===== config.mk =====
export PLATFORM = ihp-sg13g2
export DESIGN_NAME = guess_judge
export DESIGN_NICKNAME = d
export VERILOG_FILES = /design/src/rtl/game_pkg.sv /design/src/rtl/rise_detect.sv /design/src/rtl/guess_judge.sv
export SDC_FILE = /design/constraint.sdc
export NUM_CORES = 1
export LEC_CHECK = 0
export ABC_CLOCK_PERIOD_IN_PS = 2900
export BUFFER_PORTS_ARGS = -buffer_cell sg13g2_buf_2
export CAP_MARGIN = 20
export CORE_ASPECT_RATIO = 1.25
export CORE_MARGIN = 20
export CORE_UTILIZATION = 40
export CTS_CLUSTER_DIAMETER = 40
export DETAILED_ROUTE_END_ITERATION = 8
export HOLD_SLACK_MARGIN = 0.08
export PLACE_DENSITY = 0.57
export REMOVE_ABC_BUFFERS = 1
export SETUP_SLACK_MARGIN = 0.02
export SLEW_MARGIN = 40
export SYNTH_ARGS = -nofsm -noshare
export SYNTH_HDL_FRONTEND = slang
export SYNTH_SLANG_ARGS = --single-unit

===== constraint.sdc =====
create_clock -name clk -period 2.9 [get_ports clk]
set_input_delay 0.58 -clock clk [delete_from_list [all_inputs] [get_ports clk]]
set_output_delay 0.58 -clock clk [all_outputs]
set_load 0.005 [all_outputs]

===== src/rtl/game_pkg.sv =====
// Shared types for the guessing game: round FSM states, the 4-bit digit type
// used by the generator, scanner and display, and the score ceiling.
package game_pkg;

    typedef enum logic [1:0] {
        IDLE,
        WAIT_KEY,
        JUDGE,
        SHOW
    } state_t;

    typedef logic [3:0] digit_t;

    localparam logic [7:0] SCORE_MAX = 8'd255;

endpackage


===== src/rtl/rise_detect.sv =====
// One-bit rising-edge detector: rise is high in the cycle where din is 1
// and was 0 at the previous clock edge.
module rise_detect (
    input  logic clk,
    input  logic res,
    input  logic din,
    output logic rise
);

    logic prev;

    always_ff @(posedge clk) begin
        if (res) begin
            prev <= 1'b0;
        end else begin
            prev <= din;
        end
    end

    assign rise = din & ~prev;

endmodule


===== src/rtl/guess_judge.sv =====
// Round controller for the guessing game: freezes a target, judges keypresses,
// counts attempts and score, and holds the registered result for display.
module guess_judge
    import game_pkg::*;
#(
    parameter int MAX_TRIES   = 3,
    parameter int SHOW_CYCLES = 50_000_000
) (
    input  logic       clk,
    input  logic       res,
    input  logic       start,
    input  logic [3:0] rand_num,
    input  logic [3:0] key_code,
    input  logic       key_valid,
    output logic       rand_enable,
    output logic       motor_go,
    output logic       check,
    output logic       result_valid,
    output logic       miss,
    output logic [3:0] attempts,
    output logic [7:0] score
);

    localparam int              CNT_W      = (SHOW_CYCLES > 1) ? $clog2(SHOW_CYCLES) : 1;
    localparam logic [CNT_W-1:0] CNT_LAST  = CNT_W'(SHOW_CYCLES - 1);
    localparam logic [3:0]       TRIES_LAST = 4'(MAX_TRIES);

    state_t           state, state_n;
    digit_t           target, target_n;
    digit_t           guess, guess_n;
    logic [3:0]       attempts_n;
    logic [7:0]       score_n;
    logic [CNT_W-1:0] cnt, cnt_n;
    logic             rand_enable_n, motor_go_n, check_n, result_valid_n, miss_n;
    logic             start_rise, key_rise;

    rise_detect u_start_rise (
        .clk  (clk),
        .res  (res),
        .din  (start),
        .rise (start_rise)
    );

    rise_detect u_key_rise (
        .clk  (clk),
        .res  (res),
        .din  (key_valid),
        .rise (key_rise)
    );

    // Every output is computed here and registered below, so the display and
    // motor stages only ever see clean flop outputs.
    always_comb begin
        state_n    = state;
        target_n   = target;
        guess_n    = guess;
        attempts_n = attempts;
        score_n    = score;
        cnt_n      = cnt;
        check_n    = check;
        motor_go_n = 1'b0;
        miss_n     = 1'b0;

        case (state)
            IDLE: begin
                check_n = 1'b0;
                cnt_n   = '0;
                if (start_rise) begin
                    target_n   = rand_num;
                    attempts_n = 4'd0;
                    motor_go_n = 1'b1;
                    state_n    = WAIT_KEY;
                end
            end
            WAIT_KEY: begin
                if (key_rise) begin
                    guess_n    = key_code;
                    attempts_n = attempts + 4'd1;
                    state_n    = JUDGE;
                end
            end
            JUDGE: begin
                if (guess == target) begin
                    check_n = 1'b1;
                    if (score != SCORE_MAX) begin
                        score_n = score + 8'd1;
                    end
                    cnt_n   = '0;
                    state_n = SHOW;
                end else if (attempts == TRIES_LAST) begin
                    check_n = 1'b0;
                    cnt_n   = '0;
                    state_n = SHOW;
                end else begin
                    miss_n  = 1'b1;
                    state_n = WAIT_KEY;
                end
            end
            SHOW: begin
                if (cnt == CNT_LAST) begin
                    cnt_n   = '0;
                    check_n = 1'b0;
                    state_n = IDLE;
                end else begin
                    cnt_n = cnt + CNT_W'(1);
                end
            end
            default: begin
                state_n = IDLE;
            end
        endcase

        rand_enable_n  = (state_n == IDLE);
        result_valid_n = (state_n == SHOW);
    end

    always_ff @(posedge clk) begin
        if (res) begin
            state        <= IDLE;
            target       <= '0;
            guess        <= '0;
            attempts     <= 4'd0;
            score        <= 8'd0;
            cnt          <= '0;
            rand_enable  <= 1'b1;
            motor_go     <= 1'b0;
            check        <= 1'b0;
            result_valid <= 1'b0;
            miss         <= 1'b0;
        end else begin
            state        <= state_n;
            target       <= target_n;
            guess        <= guess_n;
            attempts     <= attempts_n;
            score        <= score_n;
            cnt          <= cnt_n;
            rand_enable  <= rand_enable_n;
            motor_go     <= motor_go_n;
            check        <= check_n;
            result_valid <= result_valid_n;
            miss         <= miss_n;
        end
    end

endmodule


## Word level (Yosys, flattened, before mapping)

Cells that the tools add are included.

| operators by class | value |
|---|---|
| add/subtract/negate cells | 3 |
| eq/ne operators | 12 |
| mux-type cells | 19 |
| bitwise logic cells | 6 |
| reductions and logical operators | 12 |

Operators with widths:

| operator | count |
|---|---|
| 26-bit two-way mux | 3 |
| 26-bit case mux with 3 select lines | 1 |
| 26-bit by 1-bit adder with 26-bit output, second input constant | 1 |
| 26-bit equality test, second input constant | 1 |
| 2-bit two-way mux | 5 |
| 3-bit AND reduction | 3 |
| 8-bit by 1-bit adder with 8-bit output, second input constant | 1 |
| 4-bit two-way mux | 2 |
| 8-bit inequality test, second input constant | 1 |
| 2-bit case mux with 4 select lines | 1 |
| 4-bit case mux with 2 select lines | 1 |
| 2-bit equality test, second input constant | 3 |
| 2-bit inequality test, second input constant | 3 |
| 2-bit AND reduction | 3 |
| 1-bit two-way mux | 5 |
| 4-bit by 1-bit adder with 4-bit output, second input constant | 1 |
| 4-bit by 2-bit equality test with 1-bit output, second input constant | 1 |
| 4-bit equality test | 1 |
| 2-bit logical NOT | 2 |
| 1-bit inverter | 4 |
| 3-bit inequality test, second input constant | 1 |
| 1-bit case mux with 3 select lines | 1 |
| 3-bit nonzero test | 1 |
| 3-bit OR reduction | 1 |
| other kinds (4) | 5 |

| storage, ports and cells | value |
|---|---|
| bits in registers | 55 |
| output and inout port bits | 17 |
| word-level logic and storage cells | 65 |

## Logic depth before layout (Yosys ltp)

Gate-level depths: netlist (run 1).

| logic depth | value |
|---|---|
| depth after elaboration | 5 |
| depth in mapped cells | 7 |
| mapped depth without buffers | 5 |

## By module

Synthesis (run 1) repeated with hierarchy kept, for this count alone.

| second synthesis, totals | value |
|---|---|
| cells, all modules | 344 |
| area total of the unflattened synthesis | 5561.1 µm² |

Modules (own cells, without submodules):

| module | times used | cells an instance | area an instance (µm²) |
|---|---|---|---|
| guess_judge | 1 | 336 | 5397.8 |
| rise_detect | 2 | 4 | 81.6 |

## Least setup slack after synthesis (run 1)

Ideal clock, no wire load.

| path | value |
|---|---|
| path type | input-to-reg |
| start point | input port key_valid |
| end point | register attempts[3] |
| arrival time | 1149 ps |
| data required time | 2770 ps |
| slack | 1621 ps |
| stages on the path | 5 |
| path buffers | 0 |
| cell sequence | nand2b_1 > nor2_1 > nand3_1 > xor2_1 > nor3_1 |

| between the ends | value |
|---|---|
| word-level cells in the longest chain between the ends | 3 |

Ends and longest elaborated chain:

| item | line | text |
|---|---|---|
| start, declared | guess_judge.sv:14 | `input logic key_valid,` |
| 1-bit AND | rise_detect.sv:20 | `assign rise = din & ~prev;` |
| 2-bit inequality test (no source line) | n/a |  |
| 3-bit AND reduction (no source line) | n/a |  |
| end signal, assigned | guess_judge.sv:134 | `attempts <= attempts_n;` |
| end, declared | guess_judge.sv:20 | `output logic [3:0] attempts,` |

Every way passes these cells.
A chain may end at the register's enable or synchronous reset.

## Worst setup path after layout (run 1)

| path | value |
|---|---|
| start point | register cnt[20] |
| end point | register rand_enable |

| between the ends | value |
|---|---|
| word-level cells in the longest chain between the ends | 4 |

Ends and longest elaborated chain:

| item | line | text |
|---|---|---|
| start, declared | guess_judge.sv:33 | `logic [CNT_W-1:0] cnt, cnt_n;` |
| start signal, assigned | guess_judge.sv:136 | `cnt <= cnt_n;` |
| 26-bit equality test | guess_judge.sv:100 | `if (cnt == CNT_LAST) begin` |
| 2-bit two-way mux | guess_judge.sv:100 |  |
| 2-bit case mux with 4 select lines | guess_judge.sv:64 | `case (state)` |
| 2-bit logical NOT | guess_judge.sv:113 | `rand_enable_n = (state_n == IDLE);` |
| end signal, assigned | guess_judge.sv:137 | `rand_enable <= rand_enable_n;` |
| end, declared | guess_judge.sv:15 | `output logic rand_enable,` |

Every way passes these cells.

==> results.env, run 1 <==
FP.COREAREA_UM2=13600
PLACEMENTROWS=34
DRC_ERRORS=0
P_CLK_SHARE_PCT=19.5
TIMING_WORST_SLEW_PIN_VALUE_NS=0.522
OVERFLOW=0
R2R_CELLS=6
FINAL_NET_COUNT=457
OUTCOME='completed'
FLOORPLAN.DIE.HEIGHT_UM=173
ANTENNA_LEFT=0
YS_FF_LATCH=55
START_KIND='register'
POST_CTS_REPAIR_SETUP_BUFFERS=0
FINALWEIGHTEDCONGESTION=0.503
POWER.SHARE.COMBINATIONAL_PCT=6.9
NUMBER_OF_MAX_FANOUT_VIOLATIONS_IN_THE_FINAL_REPORT=0
CLKSLEWWORSTSETUPHOLDPATHS_NS=0.05
ANTENNA_FOUND_INITIAL=0
FIN_WS_NS=1.25
HTREE_LEVELS=3
DPL.CELL_COUNT=434
CLK-INSERTION-DELAY-LATE_NS=0.24
WORST_PATH_MAX_DELAY_CELL='nand4_1'
POWER.LEAKAGE_nW=464
HOLDPATHSTAGES=2
GRT_SETUP_UNREPAIRED='no'
CLOCK_TREE.BUFFER_DEPTH=2
SW_FRAC_OF_TOTAL_PCT=16.6
SYNTHDISTINCTLIBCELLS=33
CRIT_PATH_CELL_TRACE='inv_1, nor4_1, nand4_1, buf_1, o21ai_1, a21o_1'
DESIGN.DIE.AREA_UM2=25300
GR-USAGE-ALL-LAYERS_PCT=5.90
MAX_FREQ_MHz=607
POST_CTS_RESIZED=0
SEQ_AREA_FRAC_SYNTH_PCT=47.7
INTERNAL_POWER_mW=1.18
WORSTHOLDPATHTYPE='register to register'
SLEW_VIOLATIONS=0
CTS_TREE='built'
YS_WARNINGS=1
MAX_STAGE_DELAY_NS=0.40
SETUP_TNS_NS=0
PLACE_WS_NS=1.29
CTS_BUFFER_COUNT=9
NUMBER_OF_ANTENNA_DIODES=0
AVGVIACOUNTPERCELL=5.95
MAX-VDD-IR-DROP_mV=2.20
CLOCK-SINKS=55
HPWL_UM=8230
FINAL.MIN_CLOCK_PERIOD_NS=1.65
DRT-WIRELENGTH-PER-CELL_UM=23.8
CTS.HOLD.BUFFERS_ADDED=0
WELL_TAP_COUNT=0
DRT-TOTAL-WL_UM=10600
PERIOD_SHARE_PCT=56.8
PWR_DENSITY_CELL_nW_PER_UM2=223
DR.FIRST_ITER.DRC_COUNT=157
DRV_CAP=0
FIRST_GLOBAL_VIAS=2708
GRT_FIRST_PASS_WIRELENGTH_UM=17100
CRITPATHREQUIREDTIME_NS=3.02
ROUTE.VIAS.TOTAL=2640
POWER.SWITCHING_mW=0.236
PWR-SHARE-SEQ_PCT=73.5
SYN-INSTANCE-COUNT=355
PATH_CLASS='register to register'
TIMING.CRITICAL_PATH.TO_TYPE='register'
CLOCK_TREE_ROOT='buf_4'
DIEWIDTH_UM=146
FINALCLOCKSKEW_NS=0.00832
SYN_AVG_CELL_AREA_UM2=15.9
DRTPASS1ITERATIONS=4
HOLD_VIOL_FINAL=0
FINAL_UTIL_PCT=46.6
MOSTFREQUENTLAYOUTCELLS='dfrbpq_1 (55), tiehi (55), nand2_1 (35), a21oi_1 (28), buf_2 (28)'
PORT-BUFFER-COUNT=28
DRIVE_GT1_SHARE_PCT=9.46
CELL_AREA_AFTER_SYNTHESIS_UM2=5640
RELATIVE_SLEW_MARGINS_PCT=79.2
FINALSETUPVIOLATIONS=0
CRIT_PATH_MAX_FANOUT=6
FLOORPLAN.INITIALDENSITY_PCT=41.4
CP.ARRIVAL_NS=1.77
AREAGROWTHSYNTHTOFINISH_PCT=12.6
LARGEST_NET_DEGREE_AT_THE_START_OF_GLOBAL_ROUTING=9
FINISH.CELL_COUNT_WITHOUT_FILLERS=444
FLOORPLAN.IO_PINS=29
## worst paths after layout
path,start,slack [ns],to
hold reg to reg,target[2]$_SDFFE_PP0P_,0.31,target[2]$_SDFFE_PP0P_
hold / removal,target[2]$_SDFFE_PP0P_,0.31,target[2]$_SDFFE_PP0P_
setup / recovery,cnt[20]$_SDFFE_PP0P_,1.25,rand_enable$_SDFF_PP1_
setup reg to reg,cnt[20]$_SDFFE_PP0P_,1.25,rand_enable$_SDFF_PP1_
## state kept, by name, indices dropped and copies added (netlist names)
name,flops
target,4
score,8
miss,1
rand_enable,1
result_valid,1
guess,4
check,1
motor_go,1
state,2
u_start_rise.prev,1
attempts,4
cnt,26
u_key_rise.prev,1
## metrics by stage
stage          cell area (um2)  hold WS [ns]  power [mW]
6_report                  6360         0.311        1.42
5_1_grt                   6360         0.325        1.47
4_1_cts                   6360         0.313        1.43
3_5_place_dp              6220         0.299        1.16
3_3_place_gp              6220         0.295        1.16
2_1_floorplan             5840         0.279        1.12
## logic make-up after synthesis
| logic type | synth area share, % |
|---|---|
| xor+xnor | 3.86 |
| flops | 47.7 |
| mux | 0.643 |
| compound gates | 13.4 |
| other cells | 0.129 |
| buf+inv | 5.05 |
| simple gates | 29.2 |
## layer usage
metal   routed length (um)  vias up  track usage [%]
Metal5                  18        -                0
Metal4                 198        2                0
Metal3                4320       47             8.75
Metal2                6020     1155             15.6
Metal1                   -     1436                -
## critical path, delay by kind of cell, from the launching register on
family / cells / cell delay (ns)
AO/OA/AOI/OAI: 2 / 0.24
buffers and inverters: 2 / 0.28
flip-flops: 1 / 0.22
AND/OR/NAND/NOR: 2 / 0.79
## synth_stat cells (all sizes together)
master / number / area, um2
dfrbpq: 55 / 2690
nand2: 36 / 265
a21oi: 31 / 298
nor2: 26 / 189
buf: 20 / 192
nand3: 20 / 181
nand4: 20 / 218
inv: 17 / 92.5
nor3: 17 / 154
a221oi: 13 / 189
and2: 13 / 118
o21ai: 12 / 109
a21o: 11 / 140
xnor2: 11 / 160
and4: 8 / 116
nor4: 7 / 87.1
or3: 6 / 76.2
nand2b: 5 / 45.4
nand3b: 5 / 63.5
or2: 5 / 45.4
nor2b: 4 / 36.3
xor2: 4 / 58.1
and3: 3 / 38.1
a22oi: 2 / 21.7
mux2: 2 / 36.3
or4: 1 / 14.5
tiehi: 1 / 7.26
## power groups by stage
stage | clock, mW | combinational [mW] | sequential, mW
3_5_place_dp | 0 | 0.0989 | 1.06
2_1_floorplan | 0 | 0.0555 | 1.06
3_3_place_gp | 0 | 0.0988 | 1.06
5_1_grt | 0.313 | 0.112 | 1.04
6_report | 0.278 | 0.0984 | 1.04
4_1_cts | 0.291 | 0.0993 | 1.04
## layout make-up
cell class | count | area (um2)
clock buffer | 9 | 131
inverter | 17 | 92.5
timing repair buffer | 45 | 377
tie | 55 | 399
clock inverter | 1 | 5.44
sequential | 55 | 2690
multi-input combinational | 262 | 2660
fill | 863 | 7280
Note: power is estimated with default switching activity, not from simulation.
==> run 2, diff against run 1 <==
--- a/config.mk
+++ b/config.mk
@@ -5,7 +5,8 @@
 export SDC_FILE = /design/constraint.sdc
 export NUM_CORES = 1
 export LEC_CHECK = 0
-export ABC_CLOCK_PERIOD_IN_PS = 2900
+export ABC_AREA = 1
+export ABC_CLOCK_PERIOD_IN_PS = 1600
 export BUFFER_PORTS_ARGS = -buffer_cell sg13g2_buf_2
 export CAP_MARGIN = 20
 export CORE_ASPECT_RATIO = 1.25
@@ -14,7 +15,7 @@
 export CTS_CLUSTER_DIAMETER = 40
 export DETAILED_ROUTE_END_ITERATION = 8
 export HOLD_SLACK_MARGIN = 0.08
-export PLACE_DENSITY = 0.57
+export PLACE_DENSITY = 0.58
 export REMOVE_ABC_BUFFERS = 1
 export SETUP_SLACK_MARGIN = 0.02
 export SLEW_MARGIN = 40
==> constraint.sdc (replaced) <==
create_clock -name clk -period 1.6 [get_ports clk]
set_input_delay 0.32 -clock clk [delete_from_list [all_inputs] [get_ports clk]]
set_output_delay 0.32 -clock clk [all_outputs]
set_load 0.005 [all_outputs]
==> results.env, run 2 <==
FLOORPLAN.IO_PINS=29  # unchanged
PATH_CLASS='register to register'  # unchanged
ROUTE.VIAS.TOTAL=2207  # was 2640
MAX-VDD-IR-DROP_mV=3.22  # was 2.20 mV
DETAILED_ROUTING_WIRELENGTH_ON_METAL2_UM=4670  # was 6020 um
DRT-TOTAL-WL_UM=8010  # was 10600 um
DIEWIDTH_UM=139  # was 146 um
PATH_COMMON_CELL='nand2_1'
HOLD_VIOL_FINAL=0  # unchanged
HPWL_UM=6230  # was 8230 um
YS_WARNINGS=1  # unchanged
PLACEMENTROWS=32  # was 34
LARGEST_REGISTERS='cnt (26), score (8)'  # unchanged
OUTCOME='completed'  # unchanged
NUMBER_OF_MAX_FANOUT_VIOLATIONS_IN_THE_FINAL_REPORT=0  # unchanged
SYN_AVG_CELL_AREA_UM2=15.1  # was 15.9 um2
SETUP_TNS_NS=0  # unchanged
FINALSETUPVIOLATIONS=0  # unchanged
HOLD_START='key_code[2]'  # was target[2]$_SDFFE_PP0P_
FINAL_NET_COUNT=443  # was 457
AVGVIACOUNTPERCELL=5.13  # was 5.95
DESIGN.DIE.AREA_UM2=22900  # was 25300 um2
TIMING_WORST_SLEW_PIN_VALUE_NS=0.335  # was 0.522 ns
FINAL.MIN_CLOCK_PERIOD_NS=1.38  # was 1.65 ns
DPL.CELL_COUNT=415  # was 434
CP_NUM_BUF_INV=2  # unchanged
FINALWEIGHTEDCONGESTION=0.486  # was 0.503
DR.FIRST_ITER.DRC_COUNT=82  # was 157
FINISH.CELL_COUNT_WITHOUT_FILLERS=430  # was 444
CLOCK-SINKS=55  # unchanged
SYNTH.AREA.TOP_CELLS='dfrbpq_1 (54%), nand2_1 (6.5%), a21oi_1 (6.1%)'  # was dfrbpq_1 (48%), nand2_1 (4.5%), a21oi_1 (4.5%)
SYNTHDOMINANTCELLAREASHARE_PCT=54.5  # was 47.7%
CTS_TREE='built'  # unchanged
HOLD_SLACK_NS=0.244  # was 0.311 ns
REG2REG_FROM='guess[1]$_SDFFE_PP0P_'  # was cnt[20]$_SDFFE_PP0P_
LARGEST_REG_BY_FF_COUNT='cnt'  # unchanged
DR_WL_METAL4_UM=70  # was 198 um
MOSTFREQUENTLAYOUTCELLS='dfrbpq_1 (55), tiehi (55), inv_1 (49), nand2_1 (44), nor2_1 (36)'  # was dfrbpq_1 (55), tiehi (55), nand2_1 (35), a21oi_1 (28), buf_2 (28)
CTS.HOLD.BUFFERS_ADDED=0  # unchanged
CTS_BUFFER_COUNT=9  # unchanged
ANTENNA_FOUND_INITIAL=0  # unchanged
TIMING.CRITICAL_PATH.TO_TYPE='register'  # unchanged
LARGEST_REG_FLOPS=26  # unchanged
CELL_AREA_AFTER_SYNTHESIS_UM2=4940  # was 5640 um2
METAL3_LENGTH_UM=3270  # was 4320 um
FIRST_GLOBAL_VIAS=2233  # was 2708
GRT_SETUP_UNREPAIRED='no'  # unchanged
CLKSLEWWORSTSETUPHOLDPATHS_NS=0.05  # about the same
CLK-INSERTION-DELAY-LATE_NS=0.24  # about the same
LARGEST_NET_DEGREE_AT_THE_START_OF_GLOBAL_ROUTING=9  # unchanged
POST_CTS_REPAIR_SETUP_BUFFERS=0  # unchanged
ANTENNA_LEFT=0  # unchanged
RELATIVE_SLEW_MARGINS_PCT=86.6  # was 79.2%
MAX_FREQ_MHz=724  # was 607 MHz
WELL_TAP_COUNT=0  # unchanged
LEADING_CELL_TYPES_BY_COUNT_AFTER_SYNTHESIS='dfrbpq_1 (55), inv_1 (48), nand2_1 (44), nor2_1 (36), a21oi_1 (33)'  # was dfrbpq_1 (55), nand2_1 (35), a21oi_1 (28), nor2_1 (26)
SYNTHDISTINCTLIBCELLS=26  # was 33
POWER.LEAKAGE_nW=395  # was 464 nW
OVERFLOW=0  # unchanged
START_KIND='register'  # unchanged
HTREE_LEVELS=3  # unchanged
PWR_DENSITY_CELL_nW_PER_UM2=444  # was 223 nW/um2
CP.ARRIVAL_NS=1.50  # was 1.77 ns
SLEW_VIOLATIONS=0  # unchanged
MAX_STAGE_DELAY_NS=0.21  # was 0.40 ns
WORST_PATH_MAX_DELAY_CELL='dfrbpq_1'  # was nand4_1
YOSYSTOPAREACELL='dfrbpq_1'  # unchanged
CLOCK_TREE.BUFFER_DEPTH=2  # unchanged
DRV_CAP=0  # unchanged
AREAGROWTHSYNTHTOFINISH_PCT=17.4  # was 12.6%
CLOCK_TREE_ROOT='buf_4'  # unchanged
FP.COREAREA_UM2=12000  # was 13600 um2
DRC_ERRORS=0  # unchanged
PORT-BUFFER-COUNT=28  # unchanged
LAYOUT.FILLER_CELLS=748  # was 863
SEQCELLAREA_UM2=2690  # unchanged
FINALCLOCKSKEW_NS=0.00595  # was 0.00832 ns
PERIOD_SHARE_PCT=86.3  # was 56.8%
CRIT_PATH_CELL_TRACE='xnor2_1, nand2_1, nor3_2, nor2_1, nand2_1, nand2_2, buf_1, inv_8, nand2_2, nor2_2, nand2_1, a21oi_1'  # was inv_1, nor4_1, nand4_1, buf_1, o21ai_1, a21o_1
DRTPASS1ITERATIONS=4  # unchanged
GR-USAGE-ALL-LAYERS_PCT=5.15  # was 5.90%
SYNTHMOSTINSTANTIATEDCELL='dfrbpq_1'  # unchanged
MOST_COMMON_FLOP_CELL_MAPPED_BY_YOSYS='dfrbpq_1'  # unchanged
SEQ_AREA_FRAC_SYNTH_PCT=54.5  # was 47.7%
NUMBER_OF_ANTENNA_DIODES=0  # unchanged
GRT_FIRST_PASS_WIRELENGTH_UM=13300  # was 17100 um
WORST_PATH_DOMINANT_CELL_FAMILY='simple AND/OR/NAND/NOR gates'  # unchanged
YS_FF_LATCH=55  # unchanged
DRIVE_GT1_SHARE_PCT=12.1  # was 9.46%
DRT-WIRELENGTH-PER-CELL_UM=18.6  # was 23.8 um
CRITPATHREQUIREDTIME_NS=1.72  # was 3.02 ns
CRIT_PATH_MAX_FANOUT=7  # was 6
MULTI_INPUT_AREA_UM2=1930  # was 2660 um2
SYN-INSTANCE-COUNT=327  # was 355
STARTPOINT='guess[1]$_SDFFE_PP0P_'  # was cnt[20]$_SDFFE_PP0P_
POST_CTS_RESIZED=0  # unchanged
FLOORPLAN.DIE.HEIGHT_UM=164  # was 173 um
WORSTHOLDPATHTYPE='input pin to register'  # was register to register
FLOORPLAN.INITIALDENSITY_PCT=41.3  # was 41.4%
POWER_mW=2.58  # was 1.42 mW
## run 2: cells by family after synthesis
| family | Yosys count | share of synthesized area [%] |
|---|---|---|
| buffers and inverters | 54 | 6.39 |
| XOR/XNOR | 4 | 1.17 |
| flip-flops | 55 | 54.5 |
| other | 1 | 0.147 |
| AO/OA/AOI/OAI | 51 | 9.43 |
| AND/OR/NAND/NOR | 162 | 28.4 |
## run 2: cell type report
cell class	instances	area share, %
flip-flops and latches	55	46.4
multi-input cells	217	33.2
tie cells	55	6.88
repair buffers	44	6.38
inverters	49	4.81
clock buffers	9	2.25
clock inverters	1	0.0938
## run 2: worst paths after layout
check / end / slack, ns / cells after the start
worst min register to register: cnt[22]$_SDFFE_PP0P_ / 0.29 / 2
worst max register to register: cnt[22]$_SDFFE_PP0P_ / 0.22 / 12
worst max-delay path: cnt[22]$_SDFFE_PP0P_ / 0.22 / 12
worst min-delay path: guess[2]$_SDFFE_PP0P_ / 0.24 / 3
## run 2: power by group
group          total (mW)  internal (mW)  switching, mW
logic               0.169         0.0586          0.110
clock network       0.505          0.210          0.294
registers            1.90           1.89         0.0122
total                2.58           2.16          0.417
## run 2: stage by stage
step	util [%]	instance area, um2	worst slack [ns]
2_1_floorplan	-	5300	0.267
3_3_place_gp	47.1	5630	0.127
3_5_place_dp	47.1	5630	0.142
4_1_cts	48.2	5770	0.104
5_1_grt	48.5	5810	0.0413
6_report	48.5	5810	0.219
## run 2: per-layer routing
metal   track usage [%]  part of all wire (%)  up-vias
Metal1                -                     -     1258
Metal2             14.0                    58      936
Metal3             7.47                    41       13
Metal4                0                  0.87        0
Metal5                0                     0        -
## run 2: worst min-delay path: cells and delay by family
| kind | cells | cell delay (ns) |
|---|---|---|
| buffers and inverters | 2 | 0.09 |
| AOI/OAI and AO/OA | 1 | 0.04 |
==> run 3, diff against run 2 <==
--- a/config.mk
+++ b/config.mk
@@ -21,4 +21,5 @@
 export SLEW_MARGIN = 40
 export SYNTH_ARGS = -nofsm -noshare
 export SYNTH_HDL_FRONTEND = slang
+export SYNTH_HIERARCHICAL = 1
 export SYNTH_SLANG_ARGS = --single-unit
==> results.env, run 3 <==
AVGVIACOUNTPERCELL=4.91  # was 5.13
CLOCK_TREE_ROOT='buf_4'  # unchanged
DETAILED_PLACE.AREA_UM2=5640  # was 5630 um2
CRITPATHREQUIREDTIME_NS=1.72  # about the same
FLOORPLAN.IO_PINS=29  # unchanged
HOLD_VIOL_FINAL=0  # unchanged
POWER_mW=2.55  # was 2.58 mW
SEQ_AREA_FRAC_SYNTH_PCT=55.0  # was 54.5%
NUMBER_OF_MAX_FANOUT_VIOLATIONS_IN_THE_FINAL_REPORT=0  # unchanged
DIEWIDTH_UM=139  # about the same
HTREE_LEVELS=3  # unchanged
SYN-INSTANCE-COUNT=324  # was 327
CRIT_PATH_END='cnt[22]$_SDFFE_PP0P_'  # unchanged
FIRST_GLOBAL_VIAS=2205  # was 2233
DRC_ERRORS=0  # unchanged
POWER.SWITCHING_mW=0.397  # was 0.417 mW
CRIT_PATH_MAX_FANOUT=4  # was 7
FLOORPLAN.DIE.HEIGHT_UM=164  # about the same
MAX_FREQ_MHz=665  # was 724 MHz
WORSTREG2REGEND='cnt[22]$_SDFFE_PP0P_'  # unchanged
AREAGROWTHSYNTHTOFINISH_PCT=19.2  # was 17.4%
MOST_COMMON_FLOP_CELL_MAPPED_BY_YOSYS='dfrbpq_1'  # unchanged
INTERNAL_POWER_mW=2.15  # was 2.16 mW
POWER.SHARE.COMBINATIONAL_PCT=6.2  # was 6.6%
YOSYSTOPAREACELL='dfrbpq_1'  # unchanged
OVERFLOW=0  # unchanged
METAL3_LENGTH_UM=3080  # was 3270 um
LARGEST_NET_DEGREE_AT_THE_START_OF_GLOBAL_ROUTING=9  # unchanged
PATH_CLASS='register to register'  # unchanged
CTS_BUFFER_COUNT=9  # unchanged
POWER.LEAKAGE_nW=389  # was 395 nW
SLEW_VIOLATIONS=0  # unchanged
SW_FRAC_OF_TOTAL_PCT=15.5  # was 16.2%
WELL_TAP_COUNT=0  # unchanged
CP.ARRIVAL_NS=1.62  # was 1.50 ns
PWR_DENSITY_CELL_nW_PER_UM2=437  # was 444 nW/um2
DETAILED_ROUTING_WIRELENGTH_ON_METAL2_UM=4600  # was 4670 um
FINAL_COMMON_CELL='tiehi'
FINALWEIGHTEDCONGESTION=0.486  # unchanged
YS_FF_LATCH=55  # unchanged
CTS_TREE='built'  # unchanged
CLOCK-SINKS=55  # unchanged
SYNTHDISTINCTLIBCELLS=28  # was 26
R2R_CELLS=12  # unchanged
LARGEST_REG_BY_FF_COUNT='cnt'  # unchanged
MOSTFREQUENTLAYOUTCELLS='tiehi (55), inv_1 (52), dfrbpq_1 (52), nor2_1 (39), nand2_1 (37)'  # was dfrbpq_1 (55), tiehi (55), inv_1 (49), nand2_1 (44), nor2_1 (36)
CLKSLEWWORSTSETUPHOLDPATHS_NS=0.05  # about the same
DRT-WIRELENGTH-PER-CELL_UM=17.9  # was 18.6 um
STDCELL_AREA_UM2=5840  # was 5810 um2
SYNTH.AREA.TOP_CELLS='dfrbpq_1 (55%), nor2_1 (6.2%), nand2_1 (5.8%)'  # was dfrbpq_1 (54%), nand2_1 (6.5%), a21oi_1 (6.1%)
GRT_SETUP_UNREPAIRED='yes'  # was no
PERIOD_SHARE_PCT=94.0  # was 86.3%
ROUTE.VIAS.TOTAL=2121  # was 2207
FINALSETUPVIOLATIONS=0  # unchanged
REG2REG_SETUP_SLACK_NS=0.1  # was 0.22 ns
NUMBER_OF_ANTENNA_DIODES=0  # unchanged
GRT_FIRST_PASS_WIRELENGTH_UM=12600  # was 13300 um
HPWL_UM=6080  # was 6230 um
LARGEST_REGISTERS='cnt (26), score (8)'  # unchanged
ANTENNA_FOUND_INITIAL=0  # unchanged
DESIGN.DIE.AREA_UM2=22800  # was 22900 um2
FINALCLOCKSKEW_NS=0.00446  # was 0.00595 ns
GR-USAGE-ALL-LAYERS_PCT=4.96  # was 5.15%
SYN_AVG_CELL_AREA_UM2=15.1  # about the same
SYNTHMOSTINSTANTIATEDCELL='dfrbpq_1'  # unchanged
TIMING_WORST_SLEW_PIN_VALUE_NS=0.222  # was 0.335 ns
DRT-TOTAL-WL_UM=7730  # was 8010 um
PWR-SHARE-SEQ_PCT=74.4  # was 73.9%
ANTENNA_LEFT=0  # unchanged
DRIVE_GT1_SHARE_PCT=15.3  # was 12.1%
LARGEST_REG_FLOPS=26  # unchanged
DR.FIRST_ITER.DRC_COUNT=95  # was 82
YS_WARNINGS=5  # was 1
START_KIND='register'  # unchanged
FINAL_NET_COUNT=445  # was 443
P_CLK_SHARE_PCT=19.3  # was 19.6%
DRTPASS1ITERATIONS=4  # unchanged
DR_WL_METAL4_UM=45  # was 70 um
STARTPOINT='cnt[3]$_SDFFE_PP0P_'  # was guess[1]$_SDFFE_PP0P_
MAX-VDD-IR-DROP_mV=3.79  # was 3.22 mV
OUTCOME='completed'  # unchanged
DRV_CAP=0  # unchanged
FP.COREAREA_UM2=11900  # was 12000 um2
PORT-BUFFER-COUNT=28  # unchanged
PLACEMENTROWS=32  # unchanged
CELL_AREA_AFTER_SYNTHESIS_UM2=4900  # was 4940 um2
TIMING.CRITICAL_PATH.TO_TYPE='register'  # unchanged
HOLD_SLACK_NS=0.234  # was 0.244 ns
RELATIVE_SLEW_MARGINS_PCT=91.2  # was 86.6%
SYNTHDOMINANTCELLAREASHARE_PCT=55.0  # was 54.5%
FINISH.CELL_COUNT_WITHOUT_FILLERS=432  # was 430
REG2REG_FROM='cnt[3]$_SDFFE_PP0P_'  # was guess[1]$_SDFFE_PP0P_
LEADING_CELL_TYPES_BY_COUNT_AFTER_SYNTHESIS='dfrbpq_1 (55), inv_1 (51), nor2_1 (42), nand2_1 (39), a21oi_1 (29)'  # was dfrbpq_1 (55), inv_1 (48), nand2_1 (44), nor2_1 (36), a21oi_1 (33)
FLOORPLAN.INITIALDENSITY_PCT=41.2  # was 41.3%
CLOCK_TREE.BUFFER_DEPTH=2  # unchanged
WORSTHOLDPATHTYPE='input pin to register'  # unchanged
DPL.CELL_COUNT=416  # was 415
FINAL.MIN_CLOCK_PERIOD_NS=1.50  # was 1.38 ns
CLK-INSERTION-DELAY-LATE_NS=0.23  # was 0.24 ns
## run 3: critical path: stages (launching register included)
cell	delay [ns]
dfrbpq_2	0.20
nand2_2	0.05
nor2_2	0.06
nand3_1	0.15
buf_1	0.11
nor3_2	0.12
nand3_1	0.13
nor2_2	0.10
nand3_1	0.11
nor3_2	0.15
nand2_2	0.08
nand2_2	0.04
nor2b_2	0.09
## run 3: timing repair
item,CTS,global route
setup endpoints to repair,0,17
setup buffers,0,6
gates resized for setup,0,9
hold buffers,0,0
## run 3: cell type report
| cell class | instances | area, um2 |
|---|---|---|
| fill | 745 | 6060 |
| clock buffer | 9 | 131 |
| tie | 55 | 399 |
| clock inverter | 1 | 5.44 |
| multi-input combinational | 207 | 1860 |
| inverter | 54 | 307 |
| timing repair buffer | 51 | 443 |
| sequential | 55 | 2700 |
## run 3: power by group through the flow
| stage | logic (mW) | registers (mW) | clock network [mW] |
|---|---|---|---|
| final | 0.159 | 1.90 | 0.493 |
| after global routing | 0.182 | 1.90 | 0.576 |
| after CTS | 0.156 | 1.90 | 0.527 |
| after detailed placement | 0.155 | 1.93 | 0 |
| after global placement | 0.155 | 1.93 | 0 |
| after floorplan | 0.0888 | 1.92 | 0 |
## run 3: worst min-delay path by stage
| stage | depth (start not counted) | start | end | slack [ns] |
|---|---|---|---|---|
| 2_1_floorplan | 2 | cnt[15]$_SDFFE_PP0P_ | cnt[15]$_SDFFE_PP0P_ | 0.27 |
| 3_3_place_gp | 2 | cnt[15]$_SDFFE_PP0P_ | cnt[15]$_SDFFE_PP0P_ | 0.28 |
| 3_5_place_dp | 2 | cnt[15]$_SDFFE_PP0P_ | cnt[15]$_SDFFE_PP0P_ | 0.29 |
| 4_1_cts | 3 | start | u_start_rise/prev$_SDFF_PP0_ | 0.22 |
| 5_1_grt | 3 | start | u_start_rise/prev$_SDFF_PP0_ | 0.21 |
| 6_report | 3 | start | u_start_rise/prev$_SDFF_PP0_ | 0.23 |
## run 3: per-stage QoR
| stage | setup TNS, ns | utilization, % | worst slack (ns) |
|---|---|---|---|
| 3_5_place_dp | 0 | 47.3 | 0.0872 |
| 3_3_place_gp | 0 | 47.3 | 0.121 |
| 2_1_floorplan | 0 | - | 0.203 |
| 4_1_cts | 0 | 48.5 | 0.0684 |
| 6_report | 0 | 49.1 | 0.0965 |
| 5_1_grt | -0.0374 | 49.1 | -0.0353 |
## run 3: kinds of logic after synthesis
kind of cell / Yosys count / synth area share (%)
flip-flops: 55 / 55.0
AND/OR/NAND/NOR: 150 / 26.0
AO/OA/AOI/OAI: 53 / 10.4
other: 3 / 0.444
XOR/XNOR: 4 / 1.18
buffers and inverters: 59 / 7.03
## run 3: metal layers
metal   global-route usage (%)  share of wire (%)  up-vias
Metal4                       0               0.58        0
Metal5                       0                  0        -
Metal2                    13.4                 60      861
Metal1                       -                  -     1247
Metal3                    7.31                 40       13
